This run uses the IHP SG13G2 PDK with a modified .lib file. The gates' delay, capacitance and power values were changed, so the results differ from those of the original IHP SG13G2. The other PDK files (.lef, .gds, wire RC) are unchanged.

`config.mk`:
```
export PLATFORM = ihp-sg13g2
export DESIGN_NAME = bg_object_spawner
export DESIGN_NICKNAME = d
export VERILOG_FILES = /design/src/rtl/bg_object_spawner_pkg.sv /design/src/rtl/bg_obj_slot.sv /design/src/rtl/bg_object_spawner.sv
export SDC_FILE = /design/constraint.sdc
export NUM_CORES = 1
export LEC_CHECK = 0
export ABC_CLOCK_PERIOD_IN_PS = 1300
export BUFFER_PORTS_ARGS = -buffer_cell sg13g2_buf_2
export CORE_UTILIZATION = 55
export CTS_BUF_LIST = sg13g2_buf_4 sg13g2_buf_8
export DETAILED_ROUTE_END_ITERATION = 10
export LIB_FILES = /design/modified/sg13g2_stdcell_typ_1p20V_25C.lib
export PLACE_DENSITY = 0.81
export REMOVE_ABC_BUFFERS = 1
export SLEW_MARGIN = 40
export SYNTH_ARGS = -nofsm -noshare
export SYNTH_HDL_FRONTEND = slang
export SYNTH_SLANG_ARGS = --single-unit
```
`constraint.sdc`:
```
create_clock -name clk -period 1.3 [get_ports clk]
set_input_delay 0.26 -clock clk [delete_from_list [all_inputs] [get_ports clk]]
set_output_delay 0.26 -clock clk [all_outputs]
set_load 0.05 [all_outputs]
```
`src/rtl/bg_object_spawner_pkg.sv`:
```
// Shared constants and helpers for the background object spawner.
// Holds coordinate-width and spawn-value rules also used by the obstacle spawner.
package bg_object_spawner_pkg;

  localparam int SCREEN_W_BITS = 10;
  localparam int GEN_LINE_DEF  = 250;
  localparam int SPAWN_LO_W    = 5;

  function automatic int pos_w(input int conv);
    return SCREEN_W_BITS - conv;
  endfunction

  // Spawn values are all-ones above a 5-bit random offset.
  function automatic int spawn_hi_ones(input int pw);
    return pw - SPAWN_LO_W;
  endfunction

endpackage

```
`src/rtl/bg_obj_slot.sv`:
```
// One scrolling object slot: position register with saturating
// subtract on motion and a load port for spawns.
module bg_obj_slot #(
  parameter int POS_W  = 10,
  parameter int STEP_W = 3
) (
  input  logic              clk,
  input  logic              rst,
  input  logic              freeze,
  input  logic              move,
  input  logic [STEP_W-1:0] step,
  input  logic              load,
  input  logic [POS_W-1:0]  load_val,
  output logic [POS_W-1:0]  pos,
  output logic              active
);

  logic [POS_W-1:0] step_ext;
  logic [POS_W-1:0] pos_nxt;

  assign step_ext = POS_W'(step);

  always_comb begin
    pos_nxt = pos;
    if (load) begin
      pos_nxt = load_val;
    end else if (move && (pos != '0)) begin
      pos_nxt = (step_ext >= pos) ? '0 : pos - step_ext;
    end
  end

  always_ff @(posedge clk) begin
    if (rst) begin
      pos    <= '0;
      active <= 1'b0;
    end else if (!freeze) begin
      pos    <= pos_nxt;
      active <= (pos_nxt != '0);
    end
  end

endmodule

```
`src/rtl/bg_object_spawner.sv`:
```
// Round-robin background scenery spawner; a new object is released
// only after the previous one has scrolled past the generation line.
module bg_object_spawner
  import bg_object_spawner_pkg::*;
#(
  parameter int N_OBJ    = 2,
  parameter int CONV     = 0,
  parameter int GEN_LINE = GEN_LINE_DEF,
  parameter int STEP_W   = 3,
  localparam int POS_W   = pos_w(CONV),
  localparam int IDX_W   = $clog2(N_OBJ)
) (
  input  logic                   clk,
  input  logic                   rst,
  input  logic                   freeze,
  input  logic                   move_tick,
  input  logic [STEP_W-1:0]      step,
  input  logic [7:0]             rng,
  output logic [N_OBJ*POS_W-1:0] obj_pos,
  output logic [N_OBJ-1:0]       obj_active,
  output logic                   spawn_pulse,
  output logic [IDX_W-1:0]       spawn_idx
);

  localparam int HI_W = spawn_hi_ones(POS_W);
  localparam logic [POS_W-1:0] GEN_P = POS_W'(GEN_LINE);
  localparam logic [IDX_W-1:0] LAST_SLOT = IDX_W'(N_OBJ - 1);

  logic [IDX_W-1:0] next_idx;
  logic [IDX_W-1:0] last_idx;
  logic             gate_open;

  logic [POS_W-1:0] pos_arr [N_OBJ];
  logic [N_OBJ-1:0] load_vec;
  logic [POS_W-1:0] last_pos;
  logic [POS_W-1:0] spawn_val;
  logic             spawn;
  logic             unused_rng;

  assign unused_rng = ^{rng[7], rng[1:0]};
  assign spawn_val  = {{HI_W{1'b1}}, rng[6:2]};
  assign last_pos   = pos_arr[last_idx];
  assign spawn      = gate_open && (pos_arr[next_idx] == '0) && !freeze;

  for (genvar k = 0; k < N_OBJ; k++) begin : g_slot
    assign load_vec[k] = spawn && (next_idx == IDX_W'(k));

    bg_obj_slot #(
      .POS_W  (POS_W),
      .STEP_W (STEP_W)
    ) u_slot (
      .clk      (clk),
      .rst      (rst),
      .freeze   (freeze),
      .move     (move_tick),
      .step     (step),
      .load     (load_vec[k]),
      .load_val (spawn_val),
      .pos      (pos_arr[k]),
      .active   (obj_active[k])
    );

    assign obj_pos[k*POS_W +: POS_W] = pos_arr[k];
  end

  // An idle last slot reads 0, which also satisfies the <= test.
  always_ff @(posedge clk) begin
    if (rst) begin
      next_idx    <= '0;
      last_idx    <= LAST_SLOT;
      gate_open   <= 1'b1;
      spawn_pulse <= 1'b0;
      spawn_idx   <= '0;
    end else if (freeze) begin
      spawn_pulse <= 1'b0;
    end else if (spawn) begin
      last_idx    <= next_idx;
      next_idx    <= (next_idx == LAST_SLOT) ? '0 : next_idx + 1'b1;
      gate_open   <= 1'b0;
      spawn_pulse <= 1'b1;
      spawn_idx   <= next_idx;
    end else begin
      spawn_pulse <= 1'b0;
      if (last_pos <= GEN_P) begin
        gate_open <= 1'b1;
      end
    end
  end

endmodule
```
`ihp-sg13g2_excerpts/config.mk`:
```
# Some lines of ihp-sg13g2/config.mk
# The design's config.mk overrides what is set with ?=.
export DONT_USE_CELLS += \
sg13g2_lgcp_1 \
sg13g2_sighold \
sg13g2_slgcp_1 \
sg13g2_dfrbp_2
export MIN_ROUTING_LAYER    ?= Metal2
export MAX_ROUTING_LAYER    ?= Metal5
```
`ihp-sg13g2_excerpts/tech.lef`:
```
# Some lines of ihp-sg13g2/lef/sg13g2_tech.lef
LAYER Metal2
  TYPE ROUTING ;
  DIRECTION VERTICAL ;
  PITCH 0.48 ;
  WIDTH 0.20 ;
END Metal2
LAYER Metal3
  TYPE ROUTING ;
  DIRECTION HORIZONTAL ;
  PITCH 0.42 ;
  WIDTH 0.20 ;
END Metal3
LAYER Metal4
  TYPE ROUTING ;
  DIRECTION VERTICAL ;
  PITCH 0.48 ;
  WIDTH 0.20 ;
END Metal4
LAYER Metal5
  TYPE ROUTING ;
  DIRECTION HORIZONTAL ;
  PITCH 0.42 ;
  WIDTH 0.20 ;
END Metal5
# Some lines of ihp-sg13g2/lef/sg13g2_stdcell.lef
SITE CoreSite
  CLASS CORE ;
  SIZE 0.48 BY 3.78 ;
END CoreSite
```
`ihp-sg13g2_excerpts/setRC.tcl`:
```
# Some lines of ihp-sg13g2/setRC.tcl
# kohm/um and pF/um, for estimates until the routed wires are extracted.
set_layer_rc -layer Metal2 -resistance 2.53519E-03 -capacitance 1.69121E-04
set_layer_rc -layer Metal3 -resistance 1.54329E-03 -capacitance 1.82832E-04
set_layer_rc -layer Metal4 -resistance 6.31424E-04 -capacitance 1.66454E-04
set_layer_rc -layer Metal5 -resistance 6.84051E-04 -capacitance 8.57431E-05
set_wire_rc -signal -resistance 2.07259E-03 -capacitance 1.73072E-04
set_wire_rc -clock -resistance 2.48603E-03 -capacitance 1.44812E-04
```
`ihp-sg13g2_excerpts/modified/cells.lib`:
```
/* modified .lib (not the original values) */
/* Excerpt of the modified library that the flow read. Cells: for some kinds of gate, the type with
   the most instances after synthesis (run 1). It also covers part of the worst setup path after
   synthesis (run 1). Some of that path's arcs have their delay table, with only the index points
   near the path's slews and loads. Of an arc's conditions, only those that set its delay on the
   path are kept. Further tables are examples, with their first few index points only. Other cells,
   attributes and tables are omitted. */
/* /design/modified/sg13g2_stdcell_typ_1p20V_25C.lib (modified) */
library (sg13g2_stdcell_typ_1p20V_25C) {
  delay_model : table_lookup;
  capacitive_load_unit (1,pf);
  leakage_power_unit : "1pW";
  time_unit : "1ns";
  voltage_unit : "1V";
  nom_voltage : 1.2;
  power_lut_template (POWER_7x7ds1) {
    variable_1 : input_transition_time;
    variable_2 : total_output_net_capacitance;
  }
  lu_table_template (TIMING_DELAY_7x7ds1) {
    variable_1 : input_net_transition;
    variable_2 : total_output_net_capacitance;
  }
  power_lut_template (passive_POWER_7x1ds1) {
    variable_1 : input_transition_time;
  }
  cell (sg13g2_a21oi_1) {
    area : 9.072;
    cell_leakage_power : 127.069;
    pin (Y) {
      direction : "output";
      function : "!((A1*A2)+B1)";
      internal_power () {
        related_pin : "B1";
        rise_power (POWER_7x7ds1) {
          index_1 ("0.0186, 0.0966");
          index_2 ("0.001, 0.0234, 0.039");
          values ( \
            "0.00383632, 0.00460174, 0.00453113", \
            "0.00373463, 0.00417602, 0.00425818" \
          );
        }
      }
    }
    pin (A1) {
      direction : "input";
      capacitance : 0.0037674;
    }
    pin (A2) {
      direction : "input";
      capacitance : 0.00381186;
    }
    pin (B1) {
      direction : "input";
      capacitance : 0.00359786;
    }
  }
  cell (sg13g2_a221oi_1) {
    area : 14.5152;
    pin (Y) {
      direction : "output";
      function : "!((A1*A2)+(B1*B2)+C1)";
      timing () {
        related_pin : "B2";
        timing_sense : negative_unate;
        timing_type : combinational;
        when : "(A1 * !A2 * B1 * !C1)";
        cell_fall (TIMING_DELAY_7x7ds1) {
          index_1 ("0.0186, 0.0966, 0.174");
          index_2 ("0.001, 0.0234");
          values ( \
            "0.0463946, 0.134438", \
            "0.0744063, 0.169372", \
            "0.0933952, 0.199695" \
          );
        }
      }
    }
    pin (A1) {
      direction : "input";
      capacitance : 0.00370819;
    }
    pin (A2) {
      direction : "input";
      capacitance : 0.00375309;
    }
    pin (B1) {
      direction : "input";
      capacitance : 0.00365566;
    }
    pin (B2) {
      direction : "input";
      capacitance : 0.00377574;
    }
    pin (C1) {
      direction : "input";
      capacitance : 0.00356988;
    }
  }
  cell (sg13g2_and3_1) {
    area : 12.7008;
    cell_leakage_power : 124.663;
    pin (X) {
      direction : "output";
      function : "(A*B*C)";
    }
    pin (A) {
      direction : "input";
      capacitance : 0.00314429;
    }
    pin (B) {
      direction : "input";
      capacitance : 0.00311787;
    }
    pin (C) {
      direction : "input";
      capacitance : 0.00312788;
    }
  }
  cell (sg13g2_and4_1) {
    area : 14.5152;
    pin (X) {
      direction : "output";
      function : "(A*B*C*D)";
      timing () {
        related_pin : "B";
        timing_sense : positive_unate;
        timing_type : combinational;
        cell_rise (TIMING_DELAY_7x7ds1) {
          index_1 ("0.0966, 0.174");
          index_2 ("0.001, 0.0234, 0.039");
          values ( \
            "0.105221, 0.161165, 0.191609", \
            "0.120975, 0.177898, 0.208466" \
          );
        }
      }
    }
    pin (A) {
      direction : "input";
      capacitance : 0.00293851;
    }
    pin (B) {
      direction : "input";
      capacitance : 0.00309478;
    }
    pin (C) {
      direction : "input";
      capacitance : 0.00308908;
    }
    pin (D) {
      direction : "input";
      capacitance : 0.00309895;
    }
  }
  cell (sg13g2_buf_1) {
    area : 7.2576;
    cell_leakage_power : 108.111;
    pin (X) {
      direction : "output";
      function : "A";
    }
    pin (A) {
      direction : "input";
      capacitance : 0.00226339;
    }
  }
  cell (sg13g2_buf_4) {
    area : 14.5152;
    pin (X) {
      direction : "output";
      function : "A";
      timing () {
        related_pin : "A";
        timing_sense : positive_unate;
        timing_type : combinational;
        cell_fall (TIMING_DELAY_7x7ds1) {
          index_1 ("0.0186, 0.0966");
          index_2 ("0.001, 0.0936, 0.156");
          values ( \
            "0.0493312, 0.10005, 0.128027", \
            "0.0788776, 0.130393, 0.158494" \
          );
        }
      }
    }
    pin (A) {
      direction : "input";
      capacitance : 0.00370215;
    }
  }
  cell (sg13g2_buf_8) {
    area : 23.5872;
    pin (X) {
      direction : "output";
      function : "A";
      timing () {
        related_pin : "A";
        timing_sense : positive_unate;
        timing_type : combinational;
        cell_fall (TIMING_DELAY_7x7ds1) {
          index_1 ("0.0186, 0.0966, 0.174");
          index_2 ("0.001, 0.1872, 0.312");
          values ( \
            "0.0498022, 0.101581, 0.129799", \
            "0.0791564, 0.131891, 0.160156", \
            "0.0987002, 0.153145, 0.181421" \
          );
        }
      }
    }
    pin (A) {
      direction : "input";
      capacitance : 0.00856578;
    }
  }
  cell (sg13g2_dfrbpq_1) {
    area : 48.9888;
    cell_leakage_power : 413.518;
    pin (Q) {
      direction : "output";
      function : "IQ";
      timing () {
        related_pin : "CLK";
        timing_sense : non_unate;
        timing_type : rising_edge;
        cell_rise (TIMING_DELAY_7x7ds1) {
          index_1 ("0.0186, 0.0966, 0.174");
          index_2 ("0.001, 0.0234");
          values ( \
            "0.104729, 0.148443", \
            "0.129902, 0.174", \
            "0.1471, 0.191118" \
          );
        }
      }
    }
    pin (CLK) {
      direction : "input";
      capacitance : 0.00321283;
      internal_power () {
        rise_power (passive_POWER_7x1ds1) {
          index_1 ("0.0186, 0.0966");
          values ( \
            "0.0123724, 0.0119398" \
          );
        }
      }
    }
    pin (D) {
      direction : "input";
      capacitance : 0.00164676;
    }
    pin (RESET_B) {
      direction : "input";
      capacitance : 0.00590053;
    }
    ff (IQ,IQN) {
      clear : "RESET_B'";
      clocked_on : "CLK";
      next_state : "D";
    }
  }
  cell (sg13g2_inv_1) {
    area : 5.4432;
    cell_leakage_power : 60.4831;
    pin (Y) {
      direction : "output";
      function : "!(A)";
      timing () {
        related_pin : "A";
        timing_sense : negative_unate;
        timing_type : combinational;
        cell_rise (TIMING_DELAY_7x7ds1) {
          index_1 ("0.0186, 0.0966, 0.174");
          index_2 ("0.001, 0.0234, 0.039");
          values ( \
            "0.0189195, 0.0781051, 0.117886", \
            "0.0366467, 0.117189, 0.158555", \
            "0.0455026, 0.148148, 0.194338" \
          );
        }
      }
    }
    pin (A) {
      direction : "input";
      capacitance : 0.00321154;
    }
  }
  cell (sg13g2_mux2_1) {
    area : 18.144;
    cell_leakage_power : 261.119;
    pin (X) {
      direction : "output";
      function : "(!S*A0)+(S*A1)";
      timing () {
        related_pin : "A0";
        timing_sense : positive_unate;
        timing_type : combinational;
        cell_rise (TIMING_DELAY_7x7ds1) {
          index_1 ("0.0186, 0.0966");
          index_2 ("0.001, 0.0234, 0.039");
          values ( \
            "0.0583219, 0.110455, 0.143224", \
            "0.0845385, 0.136917, 0.169757" \
          );
        }
      }
    }
    pin (A0) {
      direction : "input";
      capacitance : 0.0025303;
    }
    pin (A1) {
      direction : "input";
      capacitance : 0.002625;
    }
    pin (S) {
      direction : "input";
      capacitance : 0.00459578;
    }
  }
  cell (sg13g2_nand2_1) {
    area : 7.2576;
    cell_leakage_power : 103.994;
    pin (Y) {
      direction : "output";
      function : "!(A*B)";
      timing () {
        related_pin : "A";
        timing_sense : negative_unate;
        timing_type : combinational;
        cell_rise (TIMING_DELAY_7x7ds1) {
          index_1 ("0.0186, 0.0966, 0.174");
          index_2 ("0.001, 0.0234, 0.039");
          values ( \
            "0.0159026, 0.0608022, 0.0910672", \
            "0.0305939, 0.0906591, 0.122004", \
            "0.0379255, 0.114316, 0.149404" \
          );
        }
      }
    }
    pin (A) {
      direction : "input";
      capacitance : 0.0026262;
    }
    pin (B) {
      direction : "input";
      capacitance : 0.00271009;
    }
  }
  cell (sg13g2_nor2_1) {
    area : 7.2576;
    cell_leakage_power : 72.1434;
    pin (Y) {
      direction : "output";
      function : "!(A+B)";
      internal_power () {
        related_pin : "B";
        rise_power (POWER_7x7ds1) {
          index_1 ("0.0186, 0.0966");
          index_2 ("0.001, 0.0234, 0.039");
          values ( \
            "0.0041223, 0.00489333, 0.00489796", \
            "0.00396835, 0.00442589, 0.00449144" \
          );
        }
      }
    }
    pin (A) {
      direction : "input";
      capacitance : 0.00374004;
    }
    pin (B) {
      direction : "input";
      capacitance : 0.00359044;
    }
  }
  cell (sg13g2_nor2b_1) {
    area : 9.072;
    pin (Y) {
      direction : "output";
      function : "!(A+!B_N)";
      timing () {
        related_pin : "B_N";
        timing_sense : positive_unate;
        timing_type : combinational;
        cell_fall (TIMING_DELAY_7x7ds1) {
          index_1 ("0.0186, 0.0966");
          index_2 ("0.001, 0.0234, 0.039");
          values ( \
            "0.0383037, 0.0733974, 0.0961448", \
            "0.0600105, 0.0958717, 0.11867" \
          );
        }
      }
    }
    pin (A) {
      direction : "input";
      capacitance : 0.00359588;
    }
    pin (B_N) {
      direction : "input";
      capacitance : 0.00278709;
    }
  }
  cell (sg13g2_o21ai_1) {
    area : 9.072;
    cell_leakage_power : 84.8488;
    pin (Y) {
      direction : "output";
      function : "!((A1+A2)*B1)";
      timing () {
        related_pin : "A1";
        timing_sense : negative_unate;
        timing_type : combinational;
        cell_rise (TIMING_DELAY_7x7ds1) {
          index_1 ("0.0186, 0.0966, 0.174");
          index_2 ("0.001, 0.0234");
          values ( \
            "0.0494627, 0.165484", \
            "0.0705577, 0.189464", \
            "0.0842742, 0.209986" \
          );
        }
      }
    }
    pin (A1) {
      direction : "input";
      capacitance : 0.0030344;
    }
    pin (A2) {
      direction : "input";
      capacitance : 0.00300654;
    }
    pin (B1) {
      direction : "input";
      capacitance : 0.00288867;
    }
  }
  cell (sg13g2_or2_1) {
    area : 9.072;
    cell_leakage_power : 78.1286;
    pin (X) {
      direction : "output";
      function : "(A+B)";
      timing () {
        related_pin : "A";
        timing_sense : positive_unate;
        timing_type : combinational;
        cell_rise (TIMING_DELAY_7x7ds1) {
          index_1 ("0.0186, 0.0966");
          index_2 ("0.001, 0.0234");
          values ( \
            "0.0343837, 0.074628", \
            "0.0570535, 0.0976171" \
          );
        }
      }
    }
    pin (A) {
      direction : "input";
      capacitance : 0.00214781;
    }
    pin (B) {
      direction : "input";
      capacitance : 0.00199849;
    }
  }
  cell (sg13g2_tiehi) {
    area : 7.2576;
    cell_leakage_power : 53.4208;
    pin (L_HI) {
      direction : "output";
      function : "1";
    }
  }
  cell (sg13g2_xnor2_1) {
    area : 14.5152;
    cell_leakage_power : 196.715;
    pin (Y) {
      direction : "output";
      function : "!(A^B)";
      timing () {
        related_pin : "A";
        timing_sense : non_unate;
        timing_type : combinational;
        cell_rise (TIMING_DELAY_7x7ds1) {
          index_1 ("0.0186, 0.0966");
          index_2 ("0.001, 0.0234, 0.039");
          values ( \
            "0.0478686, 0.164045, 0.243185", \
            "0.0721053, 0.192353, 0.271814" \
          );
        }
      }
    }
    pin (A) {
      direction : "input";
      capacitance : 0.0053407;
    }
    pin (B) {
      direction : "input";
      capacitance : 0.00483389;
    }
  }
}
```
Results with the modified .lib:
Cells and area after synthesis (run 1), for the excerpt's cell types
- instances and area (library cell ; number ; area of all instances (µm²)):
    nor2_1 ; 34 ; 246.8
    a21oi_1 ; 28 ; 254.0
    dfrbpq_1 ; 27 ; 1322.7
    o21ai_1 ; 20 ; 181.4
    nand2_1 ; 20 ; 145.2
    inv_1 ; 19 ; 103.4
    a221oi_1 ; 13 ; 188.7
    nor2b_1 ; 12 ; 108.9
    buf_1 ; 10 ; 72.6
    and3_1 ; 6 ; 76.2
    and4_1 ; 5 ; 72.6
    mux2_1 ; 4 ; 72.6
    xnor2_1 ; 4 ; 58.1
    or2_1 ; 4 ; 36.3
    buf_4 ; 3 ; 43.5
    buf_8 ; 1 ; 23.6
    tiehi ; 1 ; 7.3
    other types (16) ; 72 ; 774.7
    all cells ; 283 ; 3788.4

Worst setup path after synthesis (run 1), arc by arc
Ideal clock, no wire load.
- kind: input port to flip-flop
- arrival at the input port: 0.2600 ns
- arc by arc (library cell ; timing arc ; transitions ; slew at the input (ns) ; fanout ; load capacitance (pF) ; cell delay (ns) ; arrival at the output (ns)):
    buf_8 ; A to X ; fall to fall ; 0.0000 ; 8 ; 0.0263 ; 0.0498 ; 0.3098
    nor2b_1 ; B_N to Y ; fall to fall ; 0.0196 ; 2 ; 0.0058 ; 0.0461 ; 0.3559
    o21ai_1 ; A1 to Y ; fall to rise ; 0.0366 ; 4 ; 0.0158 ; 0.1316 ; 0.4875
    a221oi_1 ; B2 to Y ; rise to fall ; 0.1413 ; 1 ; 0.0036 ; 0.0969 ; 0.5844
    buf_4 ; A to X ; fall to fall ; 0.0756 ; 10 ; 0.0322 ; 0.0882 ; 0.6727
    a221oi_1 ; B1 to Y ; fall to rise ; 0.0321 ; 2 ; 0.0068 ; 0.1417 ; 0.8144
    and4_1 ; B to X ; rise to rise ; 0.1438 ; 1 ; 0.0032 ; 0.1203 ; 0.9347
    and4_1 ; D to X ; rise to rise ; 0.0276 ; 1 ; 0.0039 ; 0.1028 ; 1.0375
    a221oi_1 ; B2 to Y ; rise to fall ; 0.0295 ; 1 ; 0.0017 ; 0.0529 ; 1.0904
- arrival: 1.0904 ns
- required time: 1.2093 ns
- setup slack: 0.1190 ns

Results with the modified .lib:
==> summary.md, run 1 <==
| Metric | Value |
|---|---|
| Synth top area cells | `dfrbpq_1 (35%), a21oi_1 (6.7%), nor2_1 (6.5%), a221oi_1 (5.0%), o21ai_1 (4.8%)` |
| Post-route DRC | `0` |
| Leakage | `131 nW` |
| Fin util | `0.690` |
| Vias | `2302` |
| Largest stage delay, worst path | `0.21 ns` |
| Final TNS setup | `0 ns` |
| Worst-path clk slew | `0.04 ns` |
| Clk buf depth | `2` |
| H-tree levels | `2` |
| Cell Pwr Density | `1070 nW/µm²` |
| Die Wd | `118 µm` |
| Relative slew slack | `0.869` |
| Most frequent cells in the layout | `buf_1 (38), buf_2 (37), nor2_1 (34), a21oi_1 (28)` |
| Standard-cell rows | `21` |
| Most Crowded Layer GR | `Metal2` |
| Post-Place Setup Slack | `0.00358 ns` |
| GRT Util Overall | `0.0834` |
| Antenna Nets Post-Route | `0` |
| FF+latch count, synth | `27` |
| Avg WL per Cell | `22.3 µm` |
| Top FF cell, synth | `dfrbpq_1` |
| Period utilization | `0.945` |
| Peak supply drop | `14700 µV` |
| Grt ovf | `0` |
| Metal3 Use GR | `0.137` |
| Max Clock Freq | `814 MHz` |
| Routability Congestion | `0.529` |
| Pins over their fanout limit | `0` |
| Via-per-instance ratio | `6.14` |
| Final worst-path setup slack | `0.0717 ns` |
| Hold buffer count at cts | `0` |
| Starting Density | `0.578` |
| DR iter-0 viols | `142` |
| Mapped Area | `3790 µm²` |
| WL final | `8370 µm` |
| Post-synth top area share | `0.349` |
| Hpwl dp | `6760 µm` |
| Metal3 wire len | `3850 µm` |
| Final setup fails | `0` |
| Worst slew pin tran | `0.329 ns` |
| Unique masters post-synth | `33` |
| CP arrival | `1.29 ns` |
| Hold WC Path Type | `reg -> reg` |
| Final min period | `1.23 ns` |
| RSZ-0062 raised after global routing | `false` |
| Setup bufs post-CTS | `0` |
| Cell Chain, Critical Path | `nor4_1, nand3_1, a21o_1, a221oi_1, and4_1, and4_1, a221oi_1` |
| CTS tree | `built` |
| Area grow syn2layout | `19.4%` |
| Yosys warns | `1` |
| Most common cell after layout, fill and taps aside | `buf_1` |
| Die area | `13900 µm²` |
| Total power | `4.85 mW` |
| Worst-Skew Late Latency | `0.16 ns` |
| Worst hold slack | `0.219 ns` |
| Crit-path slowest cell | `nor4_1` |
| Maxcap violations | `0` |
| Avg Inst Size Synth | `13.4 µm²` |
| Num ports | `39` |
| Crit. End Element | `register` |
| Drt pass-1 iters | `4` |
| Metal2 wire length | `4150 µm` |
| Metal4 usage | `0` |
| Core region area | `6550 µm²` |
| Max-slew violations | `0` |
| Hold Fails Final Rpt | `0` |
| Routed wire length on Metal4 | `370 µm` |
| Share of layout cells above drive strength 1 | `0.128` |
| Initial antenna violation count | `0` |
| Mapped Cells | `283` |
| Worst Clk Skew | `0.00706 ns` |
| Crit Path Max Fanout | `7` |
| Post-CTS Resized | `0` |
| Clk sinks | `27` |
| # Taps | `0` |
| Status | `finished clean` |
| Synth area leader | `dfrbpq_1` |
| Die height | `118 µm` |
| Startpoint Class | `register` |
| Largest net degree at the start of global routing | `9` |
| Crit path kind | `reg -> reg` |
| Port Buffer Count | `35` |
| Root buffer cell | `buf_4` |
| CP delay by family, top | `simple AND/OR/NAND/NOR gates` |
| Net count, final | `391` |
| Worst Path Buf+Inv | `0` |
| Crit path required time | `1.37 ns` |
| CTS buffer count | `5` |
| Vias in the first global route | `2277` |
| N_diodes | `0` |
| Register area share after synthesis | `0.349` |
| First-pass GRT wire length | `13300 µm` |
| Global routing usage on Metal2 | `0.205` |
synthesized netlist by cell type (all sizes together), types with 6 or more instances:
cell	n
dfrbpq	27
inv	19
o21ai	20
a221oi	13
a21oi	29
nand2b	11
buf	16
nand3	10
a21o	7
nor2b	13
nor4	11
nand2	20
and2	6
nor2	34
nand4	6
nor3	10
and3	6
cell families (layout without fill, tap and decap cells):
group                  count (synthesis)  after routing  share of synthesized area
XOR/XNOR                               5              5                     0.0192
buffers and inverters                 35            101                     0.0690
multiplexers                           4              4                     0.0192
flip-flops                            27             27                      0.349
AND/OR/NAND/NOR                      140            140                      0.344
other                                  1             27                    0.00192
AO/OA/AOI/OAI                         71             71                      0.198
power by group:
| group | internal, mW | switching (mW) |
|---|---|---|
| Clock | 0.262 | 0.200 |
| Sequential | 1.56 | 0.178 |
| Combinational | 1.32 | 1.32 |
| Total | 3.15 | 1.70 |
path summary, 6_finish.rpt:
path,start,endpoint,slack (ns),cells past startpoint
worst max-delay path,g_slot[0].u_slot.pos[7]$_SDFFE_PP0N_,g_slot[0].u_slot.active$_SDFFE_PP0N_,0.07,7
worst min-delay path,spawn_idx$_SDFFE_PP0P_,spawn_idx$_SDFFE_PP0P_,0.22,2
worst max register to register,g_slot[0].u_slot.pos[7]$_SDFFE_PP0N_,g_slot[0].u_slot.active$_SDFFE_PP0N_,0.07,7
worst min register to register,spawn_idx$_SDFFE_PP0P_,spawn_idx$_SDFFE_PP0P_,0.22,2
flip-flops by register name (all words and copies together) (netlist names):
register,flops
gate_open,1
spawn_pulse,1
next_idx,1
g_slot.u_slot.active,2
last_idx,1
g_slot.u_slot.pos,20
spawn_idx,1
cell type report:
| type | instances | area [µm²] |
|---|---|---|
| Clock inverter | 1 | 5.44 |
| Timing Repair Buffer | 76 | 626 |
| Sequential cell | 27 | 1320 |
| Clock buffer | 5 | 72.6 |
| Tie cell | 27 | 196 |
| Fill cell | 367 | 2030 |
| Multi-Input combinational cell | 220 | 2200 |
| Inverter | 19 | 103 |
per-stage QoR:
stage / instances / cell area [µm²]
global route: 375 / 4520
detailed placement: 369 / 4450
floorplan: 293 / 3820
global placement: 369 / 4450
finish: 375 / 4520
CTS: 375 / 4520
worst register-to-register path, stage delays in order, from the launching register on:
cell      delay, ns
dfrbpq_1       0.17
nor4_1         0.21
nand3_1        0.13
a21o_1         0.16
a221oi_1       0.17
and4_1         0.12
and4_1         0.11
a221oi_1       0.06
layer usage:
layer,share of wire,vias up
Metal1,-,1188
Metal2,0.50,1033
Metal3,0.46,79
Metal4,0.044,2
Metal5,0.00024,-
No activity file was read; power rests on OpenSTA's default activity.
==> run 2, diff against run 1 <==
--- a/config.mk
+++ b/config.mk
@@ -5,6 +5,7 @@
 export SDC_FILE = /design/constraint.sdc
 export NUM_CORES = 1
 export LEC_CHECK = 0
+export ABC_AREA = 1
 export ABC_CLOCK_PERIOD_IN_PS = 1300
 export BUFFER_PORTS_ARGS = -buffer_cell sg13g2_buf_2
 export CORE_UTILIZATION = 55
@@ -13,6 +14,7 @@
 export LIB_FILES = /design/modified/sg13g2_stdcell_typ_1p20V_25C.lib
 export PLACE_DENSITY = 0.81
 export REMOVE_ABC_BUFFERS = 1
+export SKIP_CTS_REPAIR_TIMING = 1
 export SLEW_MARGIN = 40
 export SYNTH_ARGS = -nofsm -noshare
 export SYNTH_HDL_FRONTEND = slang
Results with the modified .lib:
==> summary.md, run 2 <==
| Metric | Value |
|---|---|
| CP delay by family, top | `simple AND/OR/NAND/NOR gates` |
| N_diodes | `0 (unchanged)` |
| DR iter-0 viols | `158 (+11%)` |
| Crit path required time | `1.38 ns (about the same)` |
| Count leader, synth | `nand2_1` |
| GRT Util Overall | `0.0770 (-0.00643)` |
| Die Wd | `118 µm (-0.22%)` |
| Clk buf depth | `2 (unchanged)` |
| FF+latch count, synth | `27 (unchanged)` |
| Leakage | `138 nW (+5.2%)` |
| Vias | `2117 (-8.0%)` |
| Peak supply drop | `8210 µV (-44%)` |
| Final TNS setup | `0 ns (unchanged)` |
| Hold Fails Final Rpt | `0 (unchanged)` |
| Crit path kind | `reg -> reg` |
| HP Start | `last_idx$_SDFFE_PP1P_` |
| Max-slew violations | `0 (unchanged)` |
| Antenna Nets Post-Route | `0 (unchanged)` |
| Worst Path Buf+Inv | `1 (+1)` |
| Root buffer cell | `buf_4` |
| Worst slew pin tran | `0.184 ns (-0.145 ns)` |
| Most frequent cells in the layout | `nand2_1 (68), nor2_1 (64), buf_2 (36)` |
| Largest stage delay, worst path | `0.15 ns (-0.06 ns)` |
| Share of layout cells above drive strength 1 | `0.166 (+0.0382)` |
| CTS tree | `built` |
| Hold path depth | `2 (unchanged)` |
| Status | `finished clean` |
| Mapped Area | `3760 µm² (-0.62%)` |
| Maxcap violations | `0 (unchanged)` |
| Yosys warns | `1 (unchanged)` |
| Startpoint Class | `register` |
| Commonest cells in the netlist | `nand2_1 (68), nor2_1 (64), dfrbpq_1 (27)` |
| Clk sinks | `27 (unchanged)` |
| Total power | `2.65 mW (-45%)` |
| Starting Density | `0.578 (about the same)` |
| Routability Congestion | `0.489 (-7.6%)` |
| Multi-input logic area | `2170 µm² (-1.3%)` |
| Final min period | `0.994 ns (-0.235 ns)` |
| Post-route DRC | `0 (unchanged)` |
| Crit-path slowest cell | `dfrbpq_1` |
| Grt ovf | `0 (unchanged)` |
| Cell Chain, Critical Path | `inv_1, nand3_1, nor3_2, nand3_1, nor2_2, nand2_1, nand2_1, nor2_1, nand2_1, nor2_1, nor2b_1, nor2_1` |
| Die height | `118 µm (-0.22%)` |
| Register area share after synthesis | `0.351 (+0.00218)` |
| Worst-case reg-to-reg path depth | `12 (+5)` |
| Cell Pwr Density | `612 nW/µm² (-43%)` |
| Most common cell after layout, fill and taps aside | `nand2_1` |
| Worst-path clk slew | `0.04 ns (about the same)` |
| Synth top area cells | `dfrbpq_1 (35%), nand2_1 (13%), nor2_1 (12%), o21ai_1 (6.0%), a21oi_1 (4.8%)` |
| Largest net degree at the start of global routing | `9 (unchanged)` |
| Die area | `13900 µm² (-0.44%)` |
| WL final | `7420 µm (-11%)` |
| Top FF cell, synth | `dfrbpq_1` |
| # Taps | `0 (unchanged)` |
| Max Clock Freq | `1010 MHz (+24%)` |
| Net count, final | `407 (+4.1%)` |
| Largest Register | `g_slot.u_slot.pos` |
| Initial antenna violation count | `0 (unchanged)` |
| Vias in the first global route | `2120 (-6.9%)` |
| Hold endpoint | `last_idx$_SDFFE_PP1P_` |
| Num ports | `39 (unchanged)` |
| Worst hold slack | `0.227 ns (+0.00761 ns)` |
| WP depth | `12 (+5)` |
| Avg WL per Cell | `19.0 µm (-15%)` |
| Reg2Reg Setup Slack | `0.31 ns (+0.23 ns)` |
| H-tree levels | `2 (unchanged)` |
| Worst Clk Skew | `0.00525 ns (-0.00181 ns)` |
| Area grow syn2layout | `14.9%` |
| Mapped Cells | `325 (+15%)` |
| Avg Inst Size Synth | `11.6 µm² (-13%)` |
| Reg-to-reg startpoint | `g_slot[0].u_slot.pos[1]$_SDFFE_PP0N_` |
| Biggest regs | `g_slot.u_slot.pos (20), g_slot.u_slot.active (2)` |
| Unique masters post-synth | `26 (-21%)` |
| Drt pass-1 iters | `4 (unchanged)` |
| Period utilization | `0.764 (-0.180)` |
| Port Buffer Count | `35 (unchanged)` |
| Post-synth top area share | `0.351 (+0.00218)` |
| Fillcell total | `389 (+6.0%)` |
| CP arrival | `1.07 ns (-0.22 ns)` |
| Worst-Skew Late Latency | `0.15 ns (about the same)` |
| Crit. End Element | `register` |
| Sequential Area | `1320 µm² (unchanged)` |
| Via-per-instance ratio | `5.41 (-12%)` |
| Pins over their fanout limit | `0 (unchanged)` |
| Relative slew slack | `0.927 (+0.0580)` |
| Worst flop-to-flop path endpoint | `g_slot[0].u_slot.active$_SDFFE_PP0N_` |
| First-pass GRT wire length | `12300 µm (-7.9%)` |
| Hpwl dp | `6110 µm (-9.6%)` |
| Standard-cell rows | `21 (unchanged)` |
| Synth area leader | `dfrbpq_1` |
| RSZ-0062 raised after global routing | `false` |
| CTS buffer count | `5 (unchanged)` |
| Final setup fails | `0 (unchanged)` |
| Crit Path Max Fanout | `8 (+1)` |
| Max reg flops | `20 (unchanged)` |
| Core region area | `6520 µm² (-0.58%)` |
| Hold WC Path Type | `reg -> reg` |
run 2: worst max path at each step:
| stage | start | endpoint | slack [ns] |
|---|---|---|---|
| after floorplan | step[1] | g_slot[0].u_slot.active$_SDFFE_PP0N_ | 0.33 |
| after global placement | step[0] | g_slot[0].u_slot.active$_SDFFE_PP0N_ | 0.18 |
| after detailed placement | step[1] | g_slot[0].u_slot.active$_SDFFE_PP0N_ | 0.17 |
| after CTS | g_slot[0].u_slot.pos[1]$_SDFFE_PP0N_ | g_slot[0].u_slot.active$_SDFFE_PP0N_ | 0.30 |
| after global routing | g_slot[0].u_slot.pos[1]$_SDFFE_PP0N_ | g_slot[0].u_slot.active$_SDFFE_PP0N_ | 0.17 |
| final | g_slot[0].u_slot.pos[1]$_SDFFE_PP0N_ | g_slot[0].u_slot.active$_SDFFE_PP0N_ | 0.31 |
run 2: cells by family (layout without fill, tap and decap cells):
kind of cell	after synthesis	count (layout)	synth area share
AO/OA/AOI/OAI	46	46	0.112
XOR/XNOR	6	6	0.0231
buffers and inverters	41	81	0.0708
flip-flops	27	27	0.351
other	1	27	0.00193
AND/OR/NAND/NOR	204	204	0.441
run 2: metal layers:
| metal | GRT usage | wire length [µm] |
|---|---|---|
| Metal2 | 0.209 | 4110 |
| Metal3 | 0.109 | 2920 |
| Metal4 | 0.00343 | 360 |
| Metal5 | 0 | 26 |
run 2: cell type report:
type	count	share of cell area
multi-input cells	256	0.501
flip-flops and latches	27	0.306
repair buffers	44	0.0889
tie cells	27	0.0453
inverters	31	0.0411
clock buffers	5	0.0168
clock inverters	1	0.00126
run 2: stage by stage:
stage               setup slack, ns  utilization  cell area, µm²  cells
CTS                           0.295        0.664            4330    391
floorplan                     0.330            -            3860    341
global placement              0.185        0.652            4250    385
global route                  0.174        0.664            4330    391
finish                        0.306        0.664            4330    391
detailed placement            0.165        0.652            4250    385
run 2: where the power goes:
group | internal [mW] | total (mW) | switching, mW
registers | 1.34 | 1.39 | 0.0556
clock network | 0.262 | 0.451 | 0.189
logic | 0.377 | 0.804 | 0.426
total | 1.98 | 2.65 | 0.672
run 2: worst min-delay path, delay by kind of cell (launching register included):
family / cells / cell delay [ns]
flip-flops: 1 / 0.13
AO/OA/AOI/OAI: 1 / 0.04
buffers and inverters: 1 / 0.03
==> run 3, diff against run 2 <==
--- a/config.mk
+++ b/config.mk
@@ -6,9 +6,9 @@
 export NUM_CORES = 1
 export LEC_CHECK = 0
 export ABC_AREA = 1
-export ABC_CLOCK_PERIOD_IN_PS = 1300
+export ABC_CLOCK_PERIOD_IN_PS = 900
 export BUFFER_PORTS_ARGS = -buffer_cell sg13g2_buf_2
-export CORE_UTILIZATION = 55
+export CORE_UTILIZATION = 53
 export CTS_BUF_LIST = sg13g2_buf_4 sg13g2_buf_8
 export DETAILED_ROUTE_END_ITERATION = 10
 export LIB_FILES = /design/modified/sg13g2_stdcell_typ_1p20V_25C.lib
==> constraint.sdc (replaced) <==
create_clock -name clk -period 0.9 [get_ports clk]
set_input_delay 0.18 -clock clk [delete_from_list [all_inputs] [get_ports clk]]
set_output_delay 0.18 -clock clk [all_outputs]
set_load 0.05 [all_outputs]
Results with the modified .lib:
==> summary.md, run 3 (synthesis gave the netlist of run 2 again) <==
| Metric | Value |
|---|---|
| Post-Place Setup Slack | `-0.151 ns (-0.317 ns)` |
| Crit. End Element | `register` |
| Peak supply drop | `15600 µV (+90%)` |
| CTS buffer count | `5 (unchanged)` |
| Max Clock Freq | `1100 MHz (+9.6%)` |
| Core region area | `6670 µm² (+2.3%)` |
| Starting Density | `0.565 (-0.0132)` |
| GRT Util Overall | `0.0838 (+0.00683)` |
| Drt pass-1 iters | `4 (unchanged)` |
| Avg WL per Cell | `18.4 µm (-3.1%)` |
| Worst slew pin tran | `0.142 ns (-0.0419 ns)` |
| RSZ-0062 raised after global routing | `true` |
| Largest Register | `g_slot.u_slot.pos` |
| Worst Clk Skew | `0.00569 ns (+0.000443 ns)` |
| Relative slew slack | `0.944 (+0.0167)` |
| Leakage | `115 nW (-16%)` |
| Largest net degree at the start of global routing | `9 (unchanged)` |
| Pins over their fanout limit | `0 (unchanged)` |
| Final setup fails | `1 (+1)` |
| CTS tree | `built` |
| Crit path required time | `0.97 ns (-0.41 ns)` |
| Die height | `119 µm (+1.3%)` |
| Final min period | `0.907 ns (-0.0867 ns)` |
| Initial antenna violation count | `0 (unchanged)` |
| Crit Path Max Fanout | `3 (-5)` |
| Most frequent cells in the layout | `buf_1 (79), nand2_1 (57), nor2_1 (51), buf_2 (47), tiehi (27)` |
| WL final | `8770 µm (+18%)` |
| Final worst-path setup slack | `-0.00714 ns (-0.313 ns)` |
| Num ports | `39 (unchanged)` |
| Period utilization | `1.01 (+0.243)` |
| Total power | `4.33 mW (+63%)` |
| Status | `finished with violations` |
| Antenna Nets Post-Route | `0 (unchanged)` |
| Area grow syn2layout | `37.9%` |
| H-tree levels | `2 (unchanged)` |
| Hold WC Path Type | `in -> reg` |
| Cell Pwr Density | `834 nW/µm² (+36%)` |
| Worst-path clk slew | `0.04 ns (about the same)` |
| Crit path kind | `reg -> reg` |
| Max-slew violations | `0 (unchanged)` |
| N_diodes | `0 (unchanged)` |
| DR iter-0 viols | `210 (+33%)` |
| Violated checks | `negative setup slack` |
| # Taps | `0 (unchanged)` |
| Vias in the first global route | `2328 (+9.8%)` |
| First-pass GRT wire length | `13700 µm (+12%)` |
| Share of layout cells above drive strength 1 | `0.273 (+0.106)` |
| Root buffer cell | `buf_4` |
| CP arrival | `0.98 ns (-0.09 ns)` |
| Routability Congestion | `0.497 (+1.6%)` |
| Net count, final | `493 (+21%)` |
| Die area | `14200 µm² (+2.6%)` |
| Biggest regs | `g_slot.u_slot.pos (20), g_slot.u_slot.active (2)` |
| Max reg flops | `20 (unchanged)` |
| Vias | `2462 (+16%)` |
| Post-route DRC | `0 (unchanged)` |
| Standard-cell rows | `21 (unchanged)` |
| Startpoint Class | `register` |
| Clk sinks | `27 (unchanged)` |
| Worst hold slack | `0.160 ns (-0.0664 ns)` |
| Most common cell after layout, fill and taps aside | `buf_1` |
| Grt ovf | `0 (unchanged)` |
| Die Wd | `119 µm (+1.3%)` |
| Maxcap violations | `0 (unchanged)` |
| Hpwl dp | `7010 µm (+15%)` |
| Worst-Skew Late Latency | `0.15 ns (about the same)` |
| Port Buffer Count | `35 (unchanged)` |
| Final TNS setup | `-0.00714 ns (-0.00714 ns)` |
| Via-per-instance ratio | `5.16 (-4.7%)` |
| Clk buf depth | `2 (unchanged)` |
| Hold Fails Final Rpt | `0 (unchanged)` |
## run 3: layout make-up
type	instances	area (µm²)
Timing Repair Buffer	130	1080
Tie cell	27	196
Clock buffer	5	72.6
Sequential cell	27	1340
Inverter	31	189
Fill cell	327	1480
Clock inverter	1	5.44
Multi-Input combinational cell	256	2310
## run 3: worst max-delay path, cell delays in order, from the launching register on
cell,delay [ns]
dfrbpq_2,0.13
nor2_2,0.05
nand2_2,0.05
nor2_2,0.05
nand2_2,0.05
inv_2,0.03
nand3_1,0.10
buf_1,0.08
buf_2,0.06
nor2b_1,0.04
nor2_1,0.03
a21oi_1,0.07
a21oi_1,0.05
nor2_1,0.04
## run 3: path summary, 6_finish.rpt
kind	start	to	slack [ns]	cells past startpoint
setup / recovery	g_slot[1].u_slot.pos[6]$_SDFFE_PP0N_	g_slot[1].u_slot.pos[3]$_SDFFE_PP0N_	-0.007	13
hold reg to reg	last_idx$_SDFFE_PP1P_	last_idx$_SDFFE_PP1P_	0.22	2
hold / removal	rst	g_slot[1].u_slot.pos[3]$_SDFFE_PP0N_	0.16	2
setup reg to reg	g_slot[1].u_slot.pos[6]$_SDFFE_PP0N_	g_slot[1].u_slot.pos[3]$_SDFFE_PP0N_	-0.007	13
## run 3: through the flow
step,instance area [µm²],util,std cells
3_3_place_gp,4800,0.720,456
3_5_place_dp,4800,0.720,456
4_1_cts,4880,0.732,462
5_1_grt,5190,0.779,477
6_report,5190,0.779,477
2_1_floorplan,3860,-,341
## run 3: metal layers
| layer | vias to the layer above | share of wire | GRT usage | wire [µm] |
|---|---|---|---|---|
| Metal5 | - | 0 | 0 | 0 |
| Metal4 | 0 | 0.050 | 0 | 437 |
| Metal3 | 82 | 0.42 | 0.126 | 3700 |
| Metal2 | 1058 | 0.53 | 0.220 | 4630 |
| Metal1 | 1322 | - | - | - |
## run 3: power breakdown
group / switching [mW] / internal [mW]
registers: 0.0466 / 1.94
logic: 0.780 / 0.891
clock network: 0.291 / 0.379
total: 1.12 / 3.21
